$ cat src/rtl/pipe_isqrt_pkg.sv
// Shared widths and the restoring square-root digit step used by every pipeline stage.
// The step works on a fixed wide word so any stage width can reuse it and truncate.
package pipe_isqrt_pkg;

    localparam int W_DEF  = 8;
    localparam int TW_DEF = 8;
    localparam int N      = W_DEF + 1;
    localparam int RW     = 2 * W_DEF + 2;
    localparam int REMW   = W_DEF + 3;
    localparam int MAXW   = 32;

    typedef logic [MAXW-1:0] word_t;

    typedef struct packed {
        word_t rem;
        word_t root;
    } step_t;

    // One root bit: bring down two radicand bits, try subtracting (4*root + 1).
    function automatic step_t isqrt_step(input word_t rem, input word_t root,
                                         input logic [1:0] two_bits);
        word_t r;
        word_t t;
        step_t s;
        r = (rem << 2) | word_t'(two_bits);
        t = (root << 2) | word_t'(1);
        if (r >= t) begin
            s.rem  = r - t;
            s.root = (root << 1) | word_t'(1);
        end else begin
            s.rem  = r;
            s.root = root << 1;
        end
        return s;
    endfunction

endpackage

$ cat src/rtl/pipe_isqrt_stage.sv
// One registered restoring-sqrt digit step carrying valid, shifted radicand, partial
// remainder, partial root and the sideband tag.
module pipe_isqrt_stage #(
    parameter int W  = 8,
    parameter int TW = 8
) (
    input  logic           clk,
    input  logic           rst_n,
    input  logic           en,
    input  logic           prev_valid,
    input  logic [2*W+1:0] prev_rad,
    input  logic [W+2:0]   prev_rem,
    input  logic [W:0]     prev_root,
    input  logic [TW-1:0]  prev_tag,
    output logic           valid,
    output logic [2*W+1:0] rad,
    output logic [W+2:0]   rem,
    output logic [W:0]     root,
    output logic [TW-1:0]  tag
);
    import pipe_isqrt_pkg::*;

    step_t step;
    logic  unused_hi;

    assign step = isqrt_step(word_t'(prev_rem), word_t'(prev_root), prev_rad[2*W+1 -: 2]);
    // Upper bits of the wide step are always zero for a valid radicand.
    assign unused_hi = ^{step.rem[MAXW-1:W+3], step.root[MAXW-1:W+1]};

    always_ff @(posedge clk or negedge rst_n) begin
        if (!rst_n) begin
            valid <= 1'b0;
            rad   <= '0;
            rem   <= '0;
            root  <= '0;
            tag   <= '0;
        end else if (en) begin
            valid <= prev_valid;
            rad   <= {prev_rad[2*W-1:0], 2'b00};
            rem   <= step.rem[W+2:0];
            root  <= step.root[W:0];
            tag   <= prev_tag;
        end
    end

endmodule

$ cat src/rtl/pipe_isqrt.sv
// Pipelined restoring integer square root, one root bit per stage, with
// bubble-collapsing valid/ready backpressure; the last stage drives the outputs.
module pipe_isqrt #(
    parameter int W  = 8,
    parameter int TW = 8
) (
    input  logic           clk,
    input  logic           rst_n,
    input  logic           in_valid,
    output logic           in_ready,
    input  logic [2*W+1:0] in_s2,
    input  logic [TW-1:0]  in_tag,
    output logic           out_valid,
    input  logic           out_ready,
    output logic [W:0]     out_root,
    output logic [W+1:0]   out_rem,
    output logic [TW-1:0]  out_tag
);
    import pipe_isqrt_pkg::*;

    localparam int NS = W + 1;

    // Index 0 is the input port; index k+1 is the register of stage k.
    logic [NS:0]    vld_c;
    logic [2*W+1:0] rad_c  [NS+1];
    logic [W+2:0]   rem_c  [NS+1];
    logic [W:0]     root_c [NS+1];
    logic [TW-1:0]  tag_c  [NS+1];
    logic [NS-1:0]  en;
    logic           unused_top;

    assign vld_c[0]  = in_valid;
    assign rad_c[0]  = in_s2;
    assign rem_c[0]  = '0;
    assign root_c[0] = '0;
    assign tag_c[0]  = in_tag;

    for (genvar k = 0; k < NS; k++) begin : g_stage
        // A stage may load if it or any stage downstream has a hole, or the output drains.
        assign en[k] = out_ready | ~(&vld_c[NS:k+1]);

        pipe_isqrt_stage #(.W(W), .TW(TW)) u_stage (
            .clk       (clk),
            .rst_n     (rst_n),
            .en        (en[k]),
            .prev_valid(vld_c[k]),
            .prev_rad  (rad_c[k]),
            .prev_rem  (rem_c[k]),
            .prev_root (root_c[k]),
            .prev_tag  (tag_c[k]),
            .valid     (vld_c[k+1]),
            .rad       (rad_c[k+1]),
            .rem       (rem_c[k+1]),
            .root      (root_c[k+1]),
            .tag       (tag_c[k+1])
        );
    end

    assign in_ready  = en[0];
    assign out_valid = vld_c[NS];
    assign out_root  = root_c[NS];
    // Final remainder is at most 2*root, so its top bit is always zero.
    assign out_rem    = rem_c[NS][W+1:0];
    assign out_tag    = tag_c[NS];
    assign unused_top = ^{rem_c[NS][W+2], rad_c[NS]};

endmodule
$ cat config.mk
export PLATFORM = ihp-sg13g2
export DESIGN_NAME = pipe_isqrt
export DESIGN_NICKNAME = d
export VERILOG_FILES = /design/src/rtl/pipe_isqrt_pkg.sv /design/src/rtl/pipe_isqrt_stage.sv /design/src/rtl/pipe_isqrt.sv
export SDC_FILE = /design/constraint.sdc
export NUM_CORES = 1
export LEC_CHECK = 0
export BUFFER_PORTS_ARGS = -buffer_cell sg13g2_buf_2
export CORE_ASPECT_RATIO = 0.7
export CORE_MARGIN = 20
export CORE_UTILIZATION = 50
export DETAILED_ROUTE_END_ITERATION = 10
export GPL_TIMING_DRIVEN = 0
export PLACE_DENSITY = 0.72
export SLEW_MARGIN = 20
export SYNTH_ARGS = -nofsm -noshare
export SYNTH_HDL_FRONTEND = slang
export SYNTH_SLANG_ARGS = --single-unit
$ cat constraint.sdc
create_clock -name clk -period 2.4 [get_ports clk]
set_input_delay 0.36 -clock clk [delete_from_list [all_inputs] [get_ports clk]]
set_output_delay 0.36 -clock clk [all_outputs]
set_load 0.01 [all_outputs]
# After elaboration in Yosys (flattened, before gate mapping)
# Cells that the tools add are included.
classes:
  n_reduce_logical: 8
  n_bitwise: 26
  addsub: 9
  magnitude_cmp: 9
  mux: 9
op_table:
  columns: ["operator", "n"]
  rows:
  - ["2-to-1 mux 43 bit", 8]
  - ["greater-or-equal comparator 13 x 11 -> 1 bit", 8]
  - ["bitwise OR 13 x 2 -> 13 bit", 8]
  - ["subtractor 11 bit", 7]
  - ["2-to-1 mux 42 bit", 1]
  - ["subtractor 10 bit", 1]
  - ["NOT 1 bit", 9]
  - ["bitwise OR 1 bit", 9]
  - ["AND reduction 9 bit", 1]
  - ["AND reduction 8 bit", 1]
  - ["AND reduction 7 bit", 1]
  - ["AND reduction 6 bit", 1]
  - ["AND reduction 5 bit", 1]
  - ["AND reduction 4 bit", 1]
  - ["AND reduction 3 bit", 1]
  - ["subtractor 2 x 1 -> 3 bit (second input constant)", 1]
  - ["greater-or-equal comparator 2 x 1 -> 1 bit (second input constant)", 1]
  - ["AND reduction 2 bit", 1]
word_totals:
  out_inout_bits: 29
  wordCells: 105
  reg_bits: 332
  input_bits: 30

# Depth between registers and ports, before layout
# Gate-level depths: netlist of the first run.
depth:
  word_depth: 3
  ltp_mapped: 15
  depth_no_buf: 8

# Modules after synthesis
# Synthesis of the first run repeated with hierarchy kept, for this count alone.
unflattened:
  hier_cells: 1933
  area_unflattened_um2: 37314.0
by_module_without_submodules:
  columns: ["module", "seq_area_each_um2", "n_inst", "area_each_um2", "cells_each"]
  rows:
  - ["pipe_isqrt_stage (g_stage[1].u_stage ...)", 2204.5, 8, 4140.3, 215]
  - ["pipe_isqrt_stage (g_stage[0].u_stage)", 2204.5, 1, 4047.9, 198]
  - ["pipe_isqrt", 0.0, 1, 143.3, 15]

# Worst setup path after synthesis of the first run
# OpenSTA, ideal clock, no wires.
synth_path:
  path_kind: "input-to-output"
  from: "input out_ready"
  to: "output in_ready"
  slack_ns: 0.451
  path_buffers: 7
  arrival_ns: 1.589
  required_ns: 2.040
  path_stages: 13
  path_cell_list: "nor2b_2 > buf_4 > and2_1 > buf_4 > and4_1 > buf_8 > and2_1 > buf_4 > and2_1 > buf_4 > nand3_1 > buf_4 > buf_8"
synth_via:
  elab_chain_len: 1
synth_lines:
  columns: ["item", "line", "rtl"]
  rows:
  - ["start, declared", "pipe_isqrt.sv:14", "input logic out_ready,"]
  - ["bitwise OR 1 bit", "pipe_isqrt.sv:40", "assign en[k] = out_ready | ~(&vld_c[NS:k+1]);"]
  - ["end, declared", "pipe_isqrt.sv:10", "output logic in_ready,"]
# Every way passes these cells.

# Worst setup path after layout of the first run
layout_path:
  from: "register g_stage[8].u_stage.valid"
  to: "output in_ready"
layout_via:
  elab_chain_len: 3
layout_lines:
  columns: ["item", "line", "rtl"]
  rows:
  - ["start, declared", "pipe_isqrt_stage.sv:15", "output logic valid,"]
  - ["start signal, assigned", "pipe_isqrt_stage.sv:38", "valid <= prev_valid;"]
  - ["AND reduction 9 bit", "pipe_isqrt.sv:40", null]
  - ["NOT 1 bit", "pipe_isqrt.sv:40", null]
  - ["bitwise OR 1 bit", "pipe_isqrt.sv:40", null]
# Every way passes these cells.

==> results of run 1 <==
## final cells by class
| type | instances | area (um2) | area share (%) |
|---|---|---|---|
| flip-flops and latches | 280 | 13700 | 48.7 |
| multi-input cells | 856 | 9850 | 35.0 |
| clock buffers | 49 | 2030 | 7.20 |
| repair buffers | 165 | 1370 | 4.86 |
| plain buffers | 94 | 954 | 3.39 |
| inverters | 41 | 223 | 0.793 |
## Yosys cell counts, drive strengths merged, types with 3 or more instances
library cell,number
a221oi,12
and3,7
or3,6
or2,5
nand2,76
a21oi,65
nor4,27
dfrbpq,280
a22oi,15
nor3,52
nand3b,9
buf,95
nand4,9
inv,41
mux2,184
nand3,46
or4,12
nand2b,41
nor2b,25
xor2,16
and4,3
a21o,12
o21ai,91
xnor2,42
nor2,83
and2,18
## sequential cells by signal, summed over array words and instances (netlist names)
name	count
g_stage.u_stage.valid	9
g_stage.u_stage.rem	82
g_stage.u_stage.tag	72
g_stage.u_stage.rad	72
g_stage.u_stage.root	45
## where the power goes
group          switching, mW  internal (mW)
sequential             0.683           8.38
combinational           2.73           2.47
clock                   1.36           2.69
## final timing paths
check                                      startpoint                    endpoint  cells after the start
setup / recovery             g_stage[8].u_stage.valid                    in_ready                     15
setup reg to reg             g_stage[8].u_stage.valid  g_stage[1].u_stage.rad[11]                     16
hold / removal                               in_valid    g_stage[0].u_stage.valid                      2
min in group asynchronous                       rst_n   g_stage[7].u_stage.rem[3]                      2
max in group asynchronous                       rst_n  g_stage[5].u_stage.rad[17]                      5
hold reg to reg            g_stage[8].u_stage.root[7]  g_stage[8].u_stage.root[7]                      2
## metrics by stage
stage | worst slack [ns] | util, % | std cells
2_1_floorplan | 0.451 | - | 1273
3_3_place_gp | -1.67 | 52.5 | 1331
3_5_place_dp | -0.529 | 54.0 | 1428
4_1_cts | 0.00832 | 58.4 | 1483
5_1_grt | -0.0149 | 58.4 | 1485
6_report | 0.102 | 58.4 | 1485
## repair_timing
item | 4_1_cts | 5_1_grt
pin swaps | 1 | 0
setup buffers | 7 | 3
gates resized for setup | 13 | 1
endpoints found under the setup margin | 64 | 1
## critical path, cell delays in order (launching register included)
cell and delay, ns:
dfrbpq_1 0.18, nor2b_2 0.12, buf_8 0.09, buf_8 0.08, and2_1 0.11, buf_8 0.09
and4_1 0.15, buf_8 0.08, and2_2 0.12, buf_8 0.08, and2_1 0.12, nand3_1 0.09
buf_4 0.09, buf_8 0.07, buf_8 0.08, buf_8 0.08
## routing by layer
layer   vias to the layer above  GRT usage [%]
Metal4                        0          0.174
Metal3                      192           15.3
Metal2                     4477           17.8
Metal5                        -              0
Metal1                     5098              -
## cell families (layout without fill, tap and decap cells)
group / Yosys count / after routing
compound gates: 195 / 195
xor+xnor: 58 / 58
buf+inv: 137 / 349
flops: 280 / 280
mux: 184 / 184
simple gates: 419 / 419
==> flow_summary.ini, run 1 <==
[yosys]
syn_area_um2 = 24800
synth_comb_area_leader = simple AND/OR/NAND/NOR gates
synth_compound_area_share_pct = 7.72
synth_ff_type = dfrbpq_1
synthDominantCellAreaShare_pct = 55.4
seq_area_frac_synth_pct = 55.4
synth_xor_area_share_pct = 3.40
synth_cell_types = 34
synth.area.mux_share_pct = 13.5
yosysTopAreaCell = dfrbpq_1
yosysWarnings = 1
ys_ff_latch = 280
avgSynthCellArea_um2 = 19.4
synthCells = 1273
ys_top_cells_by_area = dfrbpq_1, mux2_1, o21ai_1, xnor2_1, nor2_1
synthSimpleGateAreaFrac_pct = 15.2
syn-num-nets = 1303

[clocking]
root_buffer = buf_8
cts_hold_buf = 0
clkTransAtPathRegs_ns = 0.03
cts.sinks = 280
clk_latency_ns = 0.32
cts_inserted_buffers = 44
cts_tree = built
clockBufferDepth = 3
htreeDepth = 3

[grt]
grt_max_degree = 9
grt_pass1_vias = 10300
grt_pass1_wl_mm = 69.2
grt_usage_pct = 8.26
grt_overflow = 0
antenna_found_initial = 0

[route]
drt_wl_total_mm = 43.3
dr_wl_metal3_mm = 22.0
vias = 9767
top_layer = Metal4
wl_metal2_mm = 20.3
wl_per_cell_um = 29.2
routed_via_density = 6.58
ant_nets = 0
wl_metal4_mm = 1.01
drt_iter0_markers = 396
drtPass1Iterations = 4
drc = 0

[floorplan]
rows = 48
die_h_um = 226
die_x_um = 306
tapCellCount = 0
core_area_um2 = 48200
io_pins = 59
initial_core_util_pct = 51.4
dieArea_um2 = 69200

[setup_path]
crit_fanout = 8
path_class = flip-flop to primary output
worst-endpoint-arrival_ns = 1.94
cp-start-kind = flip-flop
end_kind = primary output
cp.required_ns = 2.04
ff2ff_setup_slack_ns = 0.20

[timing]
post-route-period-util_pct = 95.8
drv_slew = 0
fin_crit_ns = 2.30
setup_tns_ns = 0
hold_slack_ns = 0.216
max_slew.worst_pin.slew_ns = 0.600
fmax_ghz = 0.435
setup_viol = 0
slew_headroom_pct = 76.1
fin_worst_skew_ns = 0.0115
drv_fanout = 0
finalHoldViolations = 0

[pwr]
p_leak_nw = 1470
irDropWorstVdd_v = 0.0173
power_density_nw_per_um2 = 651
finalPower_mw = 18.3

[final_layout]
drive_gt1_share_pct = 9.90
final_nets = 1512
stdcell_area_um2 = 28100
layout_common_cells = dfrbpq_1, mux2_1, buf_1
antenna_cells = 0
nFillCells = 2367
final_common_cell = dfrbpq_1
syn2layout_area_growth_pct = 13.7

[place]
placed_area_um2 = 26000
gp_congestion = 0.495
hpwl_mm = 33.4
io_buffers = 58

[outcome]
status = completed

[job]
cap_violations = 0

[min_path]
min_path_type = input port to flip-flop
No activity file was read; power rests on OpenSTA's default activity.
==> run 2, diff against run 1 <==
==> constraint.sdc (replaced) <==
create_clock -name clk -period 2.3 [get_ports clk]
set_input_delay 0.115 -clock clk [delete_from_list [all_inputs] [get_ports clk]]
set_output_delay 0.115 -clock clk [all_outputs]
set_load 0.01 [all_outputs]
==> flow_summary.ini, run 2 (same netlist as run 1, synthesis figures left out) <==
[clocking]
cts.sinks = 280
clockBufferDepth = 3
cts_inserted_buffers = 44
cts_tree = built
clk_latency_ns = 0.32
htreeDepth = 3
clkTransAtPathRegs_ns = 0.02
root_buffer = buf_8

[job]
cap_violations = 0

[final_layout]
top_regs = g_stage.u_stage.rem: 82 flops, g_stage.u_stage.rad: 72 flops, g_stage.u_stage.tag: 72 flops
syn2layout_area_growth_pct = 15.6
final_nets = 1538
top_register = g_stage.u_stage.rem
antenna_cells = 0
final_core_util_pct = 59.4
instances_no_fill = 1511
largest_register_ffs = 82
drive_gt1_share_pct = 9.93
layout_common_cells = dfrbpq_1, mux2_1, buf_1
final_common_cell = dfrbpq_1

[setup_path]
cp.required_ns = 2.18
path_class = flip-flop to primary output
cp-start-kind = flip-flop
crit_fanout = 8
end_kind = primary output
worst-endpoint-arrival_ns = 2.08

[timing]
drv_slew = 0
fin_ws_ns = 0.109
setup_viol = 0
post-route-period-util_pct = 95.3
max_slew.worst_pin.slew_ns = 0.620
fin_crit_ns = 2.19
fmax_ghz = 0.456
hold_slack_ns = 0.201
slew_headroom_pct = 75.3
drv_fanout = 0
fin_worst_skew_ns = 0.0124
finalHoldViolations = 0

[place]
io_buffers = 58
post-place-ws_ns = -0.272
hpwl_mm = 33.4
dp_cells = 1428
gp_congestion = 0.495

[route]
drtPass1Iterations = 4
drt_iter0_markers = 380
wl_per_cell_um = 28.8
drc = 0
ant_nets = 0
drt_wl_total_mm = 43.6
routed_via_density = 6.54
vias = 9875

[floorplan]
core_area_um2 = 48200
initial_core_util_pct = 51.4
tapCellCount = 0
dieArea_um2 = 69200
io_pins = 59
die_h_um = 226
rows = 48
die_x_um = 306

[pwr]
p_leak_nw = 1450
irDropWorstVdd_v = 0.0181
p_comb_share_pct = 28.6
swShare_pct = 26.1
pwr-share-seq_pct = 49.4
switchingPower_mw = 5.00
power_frac_clock_pct = 22.1
power_density_nw_per_um2 = 669
cellInternalPower_mw = 14.2

[min_path]
min_path_type = input port to flip-flop

[grt]
grt_max_degree = 9
grt_pass1_vias = 10400
grt_pass1_wl_mm = 69.5
grt_overflow = 0
grt_usage_pct = 8.30
antenna_found_initial = 0

[outcome]
status = completed
run 2: what timing repair did:
action	4_1_cts	5_1_grt
endpoints found under the hold margin	26	0
resized for setup	14	3
pin swaps	1	0
setup endpoints to repair	90	19
setup buffers	1	6
hold buffers	27	0
run 2: critical path, cell delays in order, from the launching register on:
cell      delay, ns
dfrbpq_2       0.19
nor2b_2        0.12
buf_8          0.08
buf_8          0.08
and2_1         0.11
buf_8          0.09
and4_1         0.15
buf_8          0.08
and2_1         0.10
buf_8          0.08
buf_8          0.08
and2_1         0.11
buf_8          0.08
nand3_1        0.09
buf_4          0.10
buf_8          0.07
buf_8          0.08
buf_8          0.08
run 2: layout make-up:
class                           instances  area (um2)
Timing Repair Buffer                  189        1790
Buffer                                 96        1000
Fill cell                            2327       19600
Multi-Input combinational cell        856        9850
Clock buffer                           49        2030
Inverter                               41         223
Sequential cell                       280       13700
run 2: worst paths after layout:
kind                                               to  slack [ns]  depth (start not counted)                  startpoint
min reg2reg                g_stage[8].u_stage.root[7]        0.28                          2  g_stage[8].u_stage.root[7]
max reg2reg                 g_stage[0].u_stage.rad[9]        0.13                         18    g_stage[8].u_stage.valid
min in group asynchronous   g_stage[7].u_stage.rem[3]        0.27                          2                       rst_n
max in group asynchronous  g_stage[5].u_stage.rad[17]        1.20                          5                       rst_n
max                                          in_ready        0.11                         17    g_stage[8].u_stage.valid
min                          g_stage[8].u_stage.valid        0.20                          4                   out_ready
run 2: routing by layer:
layer   vias to the layer above  track usage, %  part of all wire (%)  wire length [um]
Metal1                     5149               -                     -                 -
Metal2                     4531            18.0                    47             20500
Metal3                      193            15.2                    50             21900
Metal4                        2           0.192                   2.4              1070
Metal5                        -               0                 0.071                31
run 2: stage by stage:
step	cell area [um2]	power (mW)	setup TNS (ns)
6_report	28600	19.2	0
5_1_grt	28600	20.1	-0.0175
4_1_cts	28500	19.1	0
3_5_place_dp	26000	14.9	-14.15
3_3_place_gp	25300	14.6	-385.09
2_1_floorplan	24800	13.3	0
run 2: power by group through the flow:
stage	logic, mW	registers, mW	clock network (mW)
3_3_place_gp	5.01	9.56	0
6_report	5.47	9.46	4.22
4_1_cts	5.41	9.47	4.26
2_1_floorplan	4.02	9.30	0
3_5_place_dp	5.34	9.52	0
5_1_grt	6.04	9.61	4.43
==> run 3, diff against run 2 <==
Settings changed: CAP_MARGIN from default to 10, PLACE_DENSITY 0.72 to 0.69, RECOVER_POWER from default to 100.
==> flow_summary.ini, run 3 (same netlist as run 1, synthesis figures left out) <==
[final_layout]
largest_register_ffs = 82
top_register = g_stage.u_stage.rem
final_common_cell = dfrbpq_1
layout_common_cells = dfrbpq_1, buf_1, mux2_1
antenna_cells = 0
top_regs = g_stage.u_stage.rem: 82 flops, g_stage.u_stage.rad: 72 flops, g_stage.u_stage.tag: 72 flops
final_nets = 1537
syn2layout_area_growth_pct = 14.9
drive_gt1_share_pct = 6.75
nFillCells = 2415

[pwr]
switchingPower_mw = 5.03
power_density_nw_per_um2 = 672
p_comb_share_pct = 28.3
power_frac_clock_pct = 22.2
p_leak_nw = 1440
pwr-share-seq_pct = 49.5
swShare_pct = 26.3
cellInternalPower_mw = 14.1
irDropWorstVdd_v = 0.0104

[setup_path]
ff2ff_setup_slack_ns = 0.11
cp-startpoint = g_stage[8].u_stage.valid
cp-start-kind = flip-flop
reg2reg_depth = 18
r2r-start = g_stage[8].u_stage.valid
path_class = flip-flop to flip-flop
crit_fanout = 8
worst-endpoint-arrival_ns = 2.37
crit_path_end = g_stage[0].u_stage.rem[1]
end_kind = flip-flop
cp.required_ns = 2.49
r2r-end = g_stage[0].u_stage.rem[1]

[timing]
fmax_ghz = 0.457
drv_slew = 0
max_slew.worst_pin.slew_ns = 0.539
post-route-period-util_pct = 95.0
rsz0062_at_grt = no
fin_crit_ns = 2.19
finalHoldViolations = 0
slew_headroom_pct = 78.5
setup_viol = 0
hold_slack_ns = 0.0429
drv_fanout = 0
setup_tns_ns = 0
fin_worst_skew_ns = 0.0125

[route]
drt_iter0_markers = 397
ant_nets = 0
vias = 9774
routed_via_density = 6.47
drtPass1Iterations = 4
wl_per_cell_um = 29.1
drt_wl_total_mm = 44.0
drc = 0

[min_path]
min_path_type = input port to flip-flop

[place]
io_buffers = 58
gp_congestion = 0.481
hpwl_mm = 33.4

[floorplan]
tapCellCount = 0
io_pins = 59
die_x_um = 306
initial_core_util_pct = 51.4
core_area_um2 = 48200
rows = 48
die_h_um = 226
dieArea_um2 = 69200

[clocking]
clk_latency_ns = 0.32
clockBufferDepth = 3
root_buffer = buf_8
cts.sinks = 280
cts_inserted_buffers = 44
clkTransAtPathRegs_ns = 0.03
htreeDepth = 3
cts_tree = built

[grt]
grt_pass1_vias = 10400
antenna_found_initial = 0
grt_pass1_wl_mm = 69.7
grt_overflow = 0
grt_max_degree = 9
grt_usage_pct = 8.37

[job]
cap_violations = 0

[outcome]
status = completed
## run 3: changes by cell type in the layout (fill, tap and decap cells not counted), sizes merged
cell / change
buf: -1
## run 3: stage by stage
step                total power, mW  worst slack, ns  cell area (um2)  utilization [%]  instances
global placement               14.6            -1.54            25300             52.5       1331
CTS                            19.2           0.0167            28500             59.3       1507
finish                         19.1            0.114            28400             59.0       1510
detailed placement             14.9           -0.298            26000             54.0       1429
floorplan                      13.3            0.534            24800                -       1273
global route                   20.0          0.00500            28400             59.0       1510
## run 3: layout make-up
| class | count | area [um2] | share of cell area [%] |
|---|---|---|---|
| Buffer | 96 | 869 | 3.06 |
| Inverter | 41 | 223 | 0.785 |
| Timing Repair Buffer | 188 | 1760 | 6.18 |
| Sequential cell | 280 | 13700 | 48.2 |
| Clock buffer | 49 | 2030 | 7.13 |
| Multi-Input combinational cell | 856 | 9840 | 34.6 |
## run 3: timing repair
item                                    CTS  global route
gates resized for setup                  11             9
setup buffers                             2             3
hold endpoints to repair                 26             0
pin swaps                                 1             2
endpoints found under the setup margin   91            27
hold buffers                             27             0
## run 3: how the worst min path moves through the flow
stage / start / end / slack, ns / cells after the start
6_report: in_s2[16] / g_stage[0].u_stage.root[0] / 0.04 / 3
5_1_grt: in_s2[16] / g_stage[0].u_stage.rem[0] / 0.02 / 3
4_1_cts: in_s2[16] / g_stage[0].u_stage.rem[0] / 0.01 / 3
3_5_place_dp: g_stage[8].u_stage.root[3] / g_stage[8].u_stage.root[3] / 0.27 / 2
3_3_place_gp: g_stage[8].u_stage.root[3] / g_stage[8].u_stage.root[3] / 0.27 / 2
2_1_floorplan: rst_n / g_stage[0].u_stage.rad[10] / 0.21 / 0
## run 3: per-layer routing
metal | GRT usage (%) | wire, um | vias to the layer above
Metal1 | - | - | 5133
Metal2 | 17.8 | 20600 | 4492
Metal3 | 15.7 | 22600 | 149
Metal4 | 0.136 | 734 | 0
Metal5 | 0 | 0 | -
## run 3: power groups by stage
stage | registers [mW] | clock network (mW) | logic, mW
after floorplan | 9.30 | 0 | 4.02
after global routing | 9.61 | 4.43 | 5.98
after detailed placement | 9.52 | 0 | 5.35
final | 9.46 | 4.24 | 5.42
after global placement | 9.57 | 0 | 5.04
after CTS | 9.48 | 4.27 | 5.43
## run 3: worst max-delay path: stages, from the launching register on
cell and delay, ns:
dfrbpq_2 0.19, nor2b_2 0.11, buf_8 0.08, buf_8 0.08, and2_1 0.11, buf_8 0.09, and4_1 0.15, buf_8 0.08
and2_1 0.10, buf_8 0.09, buf_16 0.07, and2_1 0.10, buf_8 0.09, nand3_1 0.08, buf_4 0.10, buf_1 0.08
nand3_1 0.05, dlygate4sd3_1 0.37, o21ai_1 0.05
